===== src/rtl/spike_mon_pkg.sv =====
// Shared types for the spike rate monitor: counter width, FSM states and the FIFO entry layout.
// The peak field exists only when SPIKE_MON_PEAK_EN is defined.
package spike_mon_pkg;

    localparam int COUNT_W = 8;
    localparam int PEAK_W  = 8;

    typedef enum logic [1:0] {
        ST_IDLE  = 2'd0,
        ST_RUN   = 2'd1,
        ST_CLOSE = 2'd2
    } mon_state_e;

    typedef struct packed {
        logic [COUNT_W-1:0] count;
`ifdef SPIKE_MON_PEAK_EN
        logic [PEAK_W-1:0]  peak;
`endif
    } fifo_entry_t;

    function automatic logic [COUNT_W-1:0] sat_inc(input logic [COUNT_W-1:0] val);
        logic [COUNT_W-1:0] res;
        if (val == {COUNT_W{1'b1}}) begin
            res = val;
        end else begin
            res = val + {{(COUNT_W-1){1'b0}}, 1'b1};
        end
        return res;
    endfunction

endpackage


===== src/rtl/spike_rate_monitor_if.sv =====
// Result stream from the spike rate monitor: head of the result FIFO with valid/ready handshake.
interface spike_rate_monitor_if;
    logic [7:0] out_count;
    logic [7:0] out_peak;
    logic       out_valid;
    logic       out_ready;

    modport master (output out_count, output out_peak, output out_valid, input out_ready);
    modport slave  (input out_count, input out_peak, input out_valid, output out_ready);
endinterface


===== src/rtl/spike_mon_fifo.sv =====
// Synchronous result FIFO with full/empty flags and a sticky overflow flag.
// A push into a full FIFO is accepted only when a pop frees a slot in the same cycle.
module spike_mon_fifo
    import spike_mon_pkg::*;
#(
    parameter int DEPTH = 4
) (
    input  logic        clk,
    input  logic        rst,
    input  logic        push,
    input  fifo_entry_t din,
    input  logic        pop,
    output fifo_entry_t dout,
    output logic        full,
    output logic        empty,
    output logic        overflow
);

    localparam int AW = $clog2(DEPTH);

    fifo_entry_t mem_r [DEPTH];
    logic [AW:0] wr_ptr_r;
    logic [AW:0] rd_ptr_r;
    logic        overflow_r;
    logic        do_pop_s;
    logic        do_push_s;

    assign empty     = (wr_ptr_r == rd_ptr_r);
    assign full      = (wr_ptr_r[AW] != rd_ptr_r[AW]) && (wr_ptr_r[AW-1:0] == rd_ptr_r[AW-1:0]);
    assign do_pop_s  = pop && !empty;
    assign do_push_s = push && (!full || do_pop_s);
    assign overflow  = overflow_r;
    assign dout      = empty ? '0 : mem_r[rd_ptr_r[AW-1:0]];

    // Storage, pointers and sticky overflow
    always_ff @(posedge clk or posedge rst) begin
        if (rst) begin
            wr_ptr_r   <= '0;
            rd_ptr_r   <= '0;
            overflow_r <= 1'b0;
            for (int i = 0; i < DEPTH; i++) begin
                mem_r[i] <= '0;
            end
        end else begin
            if (do_push_s) begin
                mem_r[wr_ptr_r[AW-1:0]] <= din;
                wr_ptr_r                <= wr_ptr_r + {{AW{1'b0}}, 1'b1};
            end
            if (do_pop_s) begin
                rd_ptr_r <= rd_ptr_r + {{AW{1'b0}}, 1'b1};
            end
            if (push && full && !do_pop_s) begin
                overflow_r <= 1'b1;
            end
        end
    end

endmodule


===== src/rtl/spike_rate_monitor.sv =====
// Counts rising crossings of v_mem over THRESH in fixed windows and queues one result per window.
// Define SPIKE_MON_PEAK_EN to also track and report the per-window peak of v_mem.
module spike_rate_monitor
    import spike_mon_pkg::*;
#(
    parameter logic [7:0] THRESH     = 8'd128,
    parameter int         WINDOW_LEN = 256,
    parameter int         FIFO_DEPTH = 4
) (
    input  logic                        clk,
    input  logic                        rst,
    input  logic                        en,
    input  logic [7:0]                  v_mem,
    spike_rate_monitor_if.master        out_if,
    output logic                        overflow,
    output logic                        spike
);

    localparam logic [15:0] WIN_LAST = 16'(WINDOW_LEN - 1);

    mon_state_e         state_r;
    mon_state_e         state_nxt_s;
    logic [7:0]         v_q_r;
    logic               above_r;
    logic               spike_r;
    logic [15:0]        win_cnt_r;
    logic [15:0]        win_cnt_nxt_s;
    logic [COUNT_W-1:0] count_r;
    logic [COUNT_W-1:0] count_nxt_s;
    logic               push_s;
    fifo_entry_t        entry_s;
    fifo_entry_t        head_s;
    logic               full_s;
    logic               empty_s;

    // Input sample and rising-crossing detector; spike follows the crossing sample by one cycle
    always_ff @(posedge clk or posedge rst) begin
        if (rst) begin
            v_q_r   <= 8'h00;
            above_r <= 1'b0;
            spike_r <= 1'b0;
        end else begin
            v_q_r   <= v_mem;
            above_r <= (v_q_r >= THRESH);
            spike_r <= (v_q_r >= THRESH) && !above_r;
        end
    end

    // Window FSM state, window counter and spike count
    always_ff @(posedge clk or posedge rst) begin
        if (rst) begin
            state_r   <= ST_IDLE;
            win_cnt_r <= 16'd0;
            count_r   <= '0;
        end else begin
            state_r   <= state_nxt_s;
            win_cnt_r <= win_cnt_nxt_s;
            count_r   <= count_nxt_s;
        end
    end

    // Next-state logic; dropping en in RUN abandons the partial window without a push
    always_comb begin
        state_nxt_s   = state_r;
        win_cnt_nxt_s = 16'd0;
        count_nxt_s   = '0;
        push_s        = 1'b0;
        case (state_r)
            ST_IDLE: begin
                if (en) begin
                    state_nxt_s = ST_RUN;
                end else begin
                    state_nxt_s = ST_IDLE;
                end
            end
            ST_RUN: begin
                if (!en) begin
                    state_nxt_s = ST_IDLE;
                end else begin
                    count_nxt_s = spike_r ? sat_inc(count_r) : count_r;
                    if (win_cnt_r == WIN_LAST) begin
                        state_nxt_s = ST_CLOSE;
                    end else begin
                        win_cnt_nxt_s = win_cnt_r + 16'd1;
                    end
                end
            end
            ST_CLOSE: begin
                push_s = 1'b1;
                if (en) begin
                    state_nxt_s = ST_RUN;
                end else begin
                    state_nxt_s = ST_IDLE;
                end
            end
            default: begin
                state_nxt_s = ST_IDLE;
            end
        endcase
    end

`ifdef SPIKE_MON_PEAK_EN
    logic [PEAK_W-1:0] peak_r;
    logic [PEAK_W-1:0] peak_nxt_s;

    // Running maximum over RUN cycles; cleared everywhere else, including after the CLOSE push
    always_comb begin
        if (state_r == ST_RUN && en) begin
            peak_nxt_s = (v_q_r > peak_r) ? v_q_r : peak_r;
        end else begin
            peak_nxt_s = 8'h00;
        end
    end

    // Peak register
    always_ff @(posedge clk or posedge rst) begin
        if (rst) begin
            peak_r <= 8'h00;
        end else begin
            peak_r <= peak_nxt_s;
        end
    end

    assign entry_s.peak    = peak_r;
    assign out_if.out_peak = head_s.peak;
`else
    assign out_if.out_peak = 8'h00;
`endif

    assign entry_s.count = count_r;

    spike_mon_fifo #(
        .DEPTH (FIFO_DEPTH)
    ) u_fifo (
        .clk      (clk),
        .rst      (rst),
        .push     (push_s),
        .din      (entry_s),
        .pop      (out_if.out_ready),
        .dout     (head_s),
        .full     (full_s),
        .empty    (empty_s),
        .overflow (overflow)
    );

    assign out_if.out_valid = !empty_s;
    assign out_if.out_count = head_s.count;
    assign spike            = spike_r;

endmodule


===== src/flat_wrapper.sv =====
// flat-port wrapper written by rule: the top's interface ports become plain ports
module spike_rate_monitor_flat import spike_mon_pkg::*;
#(
    parameter logic [7:0] THRESH     = 8'd128,
    parameter int         WINDOW_LEN = 256,
    parameter int         FIFO_DEPTH = 4
)
  (clk, rst, en, v_mem, overflow, spike, out_if_out_count, out_if_out_peak, out_if_out_valid, out_if_out_ready);
  spike_rate_monitor_if out_if_i ();
  input  logic clk;
  input  logic rst;
  input  logic en;
  input  logic [7:0] v_mem;
  output logic overflow;
  output logic spike;
  output wire logic [$bits(out_if_i.out_count)-1:0] out_if_out_count;
  output wire logic [$bits(out_if_i.out_peak)-1:0] out_if_out_peak;
  output wire logic [$bits(out_if_i.out_valid)-1:0] out_if_out_valid;
  input wire logic [$bits(out_if_i.out_ready)-1:0] out_if_out_ready;
  assign out_if_out_count = out_if_i.out_count;
  assign out_if_out_peak = out_if_i.out_peak;
  assign out_if_out_valid = out_if_i.out_valid;
  assign out_if_i.out_ready = out_if_out_ready;
  spike_rate_monitor #(.THRESH(THRESH), .WINDOW_LEN(WINDOW_LEN), .FIFO_DEPTH(FIFO_DEPTH)) u_core (.clk(clk), .rst(rst), .en(en), .v_mem(v_mem), .out_if(out_if_i), .overflow(overflow), .spike(spike));
endmodule

===== config.mk =====
export PLATFORM = asap7
export DESIGN_NAME = spike_rate_monitor_flat
export DESIGN_NICKNAME = d
export VERILOG_FILES = /design/src/rtl/spike_mon_pkg.sv /design/src/rtl/spike_rate_monitor_if.sv /design/src/rtl/spike_mon_fifo.sv /design/src/rtl/spike_rate_monitor.sv /design/src/flat_wrapper.sv
export SDC_FILE = /design/constraint.sdc
export NUM_CORES = 1
export LEC_CHECK = 0
export ABC_AREA = 1
export BUFFER_PORTS_ARGS = -buffer_cell BUFx2_ASAP7_75t_R
export CAP_MARGIN = 20
export CORE_UTILIZATION = 25
export CORNER = BC
export CTS_BUF_LIST = BUFx4_ASAP7_75t_R BUFx8_ASAP7_75t_R
export CTS_CLUSTER_SIZE = 10
export DETAILED_ROUTE_END_ITERATION = 8
export PLACE_DENSITY = 0.45
export SYNTH_ARGS = -nofsm -noshare
export SYNTH_HDL_FRONTEND = slang
export SYNTH_SLANG_ARGS = --single-unit

===== constraint.sdc =====
# times in ps, capacitances in fF
create_clock -name clk -period 350 [get_ports clk]
set_input_delay 52.5 -clock clk [delete_from_list [all_inputs] [get_ports clk]]
set_output_delay 52.5 -clock clk [all_outputs]
set_load 1 [all_outputs]

==> impl_metrics.json <==
{
  "min_to": "u_core.v_q_r[7]$_DFF_PP0_",
  "tns_ps": 0,
  "dr_total_vias": 3878,
  "layout_min_cycle_time_ps": 317,
  "synth_top_area_share_pct": 40.4,
  "die_h_um": 18.0,
  "ios": 31,
  "hold_start": "v_mem[7]",
  "min_path_cells": 2,
  "routed_wl_um": 1170,
  "fin_nets": 540,
  "area_growth_pct": 11.7,
  "synth.area.top_cells": "DFFASRHQNx1 (40%), NAND3x1 (10%), NAND2x1 (8.1%)",
  "cts_post_setup_buffers_inserted": 0,
  "path_class": "reg2out",
  "rsz0062_at_grt": "false",
  "worstRegToRegCells": 6,
  "yosysSeqAreaShare_pct": 40.4,
  "grt_pass1_vias": 3690,
  "num_rows": 58,
  "critPathLaunchType": "flop",
  "synth_top_cell_by_area": "DFFASRHQNx1",
  "ir_worst_vdd_v": 0.00448,
  "power_density_nw_per_um2": 12500,
  "cts_hold_buf": 0,
  "fillers": 1220,
  "hp-class": "in2reg",
  "globalplace.congestion": 0.528,
  "cts_buffers": 9,
  "ys_seq_elements": 68,
  "post_cts_resized": 0,
  "wl_per_cell_um": 1.81,
  "start_util_pct": 25.6,
  "maxSlewViolCount": 0,
  "cts_tree": "built",
  "htree_levels": 3,
  "synthFlopType": "DFFASRHQNx1",
  "fmax_mhz": 3160,
  "yosysWarnings": 1,
  "status": "finished, final reports clean",
  "drc": 0,
  "overflow": 0,
  "reg2reg_from": "u_core.u_fifo.rd_ptr_r[0]$_DFFE_PP0P_",
  "r2r_slack_ps": 83,
  "routed_via_density": 5.98,
  "leakagePower_nw": 32.4,
  "endpoint_kind": "primary output",
  "yosysMostFrequentCell": "DFFASRHQNx1",
  "clockRootBuffer": "BUFx4",
  "period_share_pct": 90.5,
  "finClkSkew_ps": 3.14,
  "synth_cell_type_count": 30,
  "die_x_um": 18.0,
  "grt.total_usage_pct": 4.56,
  "power_mw": 0.893,
  "layout-drive-gt1-share_pct": 22.5,
  "async_flop_share_pct": 100,
  "syn_area_per_cell_um2": 0.143,
  "dieArea_um2": 323,
  "r2r_end": "u_core.u_fifo.mem_r[30]$_DFFE_PP0P_",
  "io_buffers": 15,
  "cp_data_arrival_time_ps": 264,
  "drtIter0Drc": 34,
  "final_util_pct": 28.6,
  "cts_sinks": 68,
  "hpwl_um": 838,
  "synth_area_um2": 63.8,
  "finalHoldViolations": 0,
  "clk_latency_ps": 47,
  "ant_nets": 0,
  "max_cap_violations": 0,
  "worstPathMaxFanout": 16,
  "grt_max_degree": 46,
  "fp.coreArea_um2": 249,
  "setup_violations": 0,
  "yosys-top-cells-count": "DFFASRHQNx1 (68), INVx1 (61), NAND2x1 (59)",
  "grt_pass1_wl_um": 1890,
  "cts.clk_slew.worst_paths_ps": 17,
  "syn_inst": 447,
  "num_antenna_cells": 0,
  "cts_buffer_depth": 2,
  "dr.pass1.iters": 2,
  "cp_data_required_time_ps": 298,
  "relSlewSlack_pct": 56.9,
  "tightest_slew_ps": 138
}
## worst max path at each step
stage / from / end / slack (ps) / depth (start not counted)
2_1_floorplan: u_core.u_fifo.wr_ptr_r[0]$_DFFE_PP0P_ / out_if_out_count[0] / 155 / 5
3_3_place_gp: u_core.u_fifo.rd_ptr_r[0]$_DFFE_PP0P_ / out_if_out_count[7] / 85 / 5
3_5_place_dp: u_core.u_fifo.rd_ptr_r[0]$_DFFE_PP0P_ / out_if_out_count[7] / 84 / 5
4_1_cts: u_core.u_fifo.rd_ptr_r[0]$_DFFE_PP0P_ / out_if_out_count[7] / 31 / 5
5_1_grt: u_core.u_fifo.rd_ptr_r[0]$_DFFE_PP0P_ / out_if_out_count[7] / 22 / 5
6_report: u_core.u_fifo.rd_ptr_r[0]$_DFFE_PP0P_ / out_if_out_count[7] / 33 / 5
## cell families (layout without fill, tap and decap cells)
logic type | after synthesis | in the layout | synth area share, %
AO/OA/AOI/OAI | 105 | 105 | 18.0
XOR/XNOR | 13 | 13 | 3.32
buffers and inverters | 93 | 105 | 8.80
flip-flops | 68 | 68 | 40.4
other | 2 | 76 | 0.137
AND/OR/NAND/NOR | 166 | 166 | 29.3
## stage by stage
stage	instances	hold WS (ps)	setup WS, ps	cell area [µm²]
2_1_floorplan	521	32.3	155	67.0
3_3_place_gp	632	32.9	85.3	69.6
3_5_place_dp	632	33.4	84.1	69.6
4_1_cts	648	0.751	31.4	71.2
5_1_grt	649	10.8	21.6	71.2
6_report	649	14.4	33.2	71.2
## sequential cells by signal (all words and copies together) (netlist names)
signal / cells
u_core.u_fifo.wr_ptr_r: 3
u_core.u_fifo.mem_r: 32
u_core.u_fifo.rd_ptr_r: 3
u_core.state_r: 2
u_core.spike: 1
u_core.count_r: 8
u_core.win_cnt_r: 16
u_core.v_q_r: 1
u_core.u_fifo.overflow: 1
u_core.above_r: 1
## critical path, cell delays in order, from the launching register on
cell and delay [ps]:
DFFASRHQNx1 75, INVx1 63, OA21x2 30, OA21x2 16
OA21x2 17, BUFx2 14
## power by group
group | total, mW | internal (mW) | switching, mW
sequential | 0.250 | 0.211 | 0.0393
clock | 0.202 | 0.0930 | 0.109
combinational | 0.441 | 0.192 | 0.249
## cell usage in the layout, fill, tap and decap left out
cell,n
DFFASRHQNx1,68
TIEHIx1,68
INVx1,60
NAND2x1,59
NAND3x1,41
OA21x2,41
OAI21x1,40
NOR2x1,32
BUFx2,16
AOI21x1,14
AND2x2,11
BUFx4,11
XOR2x2,8
TIELOx1,8
NOR2x2,7
AO21x1,7
NOR3x1,7
INVx2,6
AND4x1,4
BUFx3,4
XNOR2x2,3
NAND2x2,3
XOR2x1,2
INVx4,2
INVx3,2
AND3x1,2
OA211x2,2
INVx6,1
AOI211x1,1
INVx5,1
BUFx8,1
BUFx6f,1
## area by class of cell
class,count,area (µm²),share of cell area [%]
clock buffers,12,1.30,1.82
clock inverters,4,0.292,0.409
tie cells,76,3.32,4.67
well taps,116,3.38,4.75
multi-input cells,284,32.3,45.3
repair buffers,21,1.66,2.33
inverters,68,3.22,4.52
flip-flops and latches,68,25.8,36.2
## routing by layer
metal / vias up / wire [µm] / GRT usage [%]
M1: 1499 / - / -
M2: 2269 / 493 / 10.3
M3: 91 / 605 / 9.51
M4: 19 / 53 / 1.43
M5: 0 / 22 / 0.940
M6: 0 / 0 / 0
M7: - / 0 / 0
No activity file was read; power rests on OpenSTA's default activity.
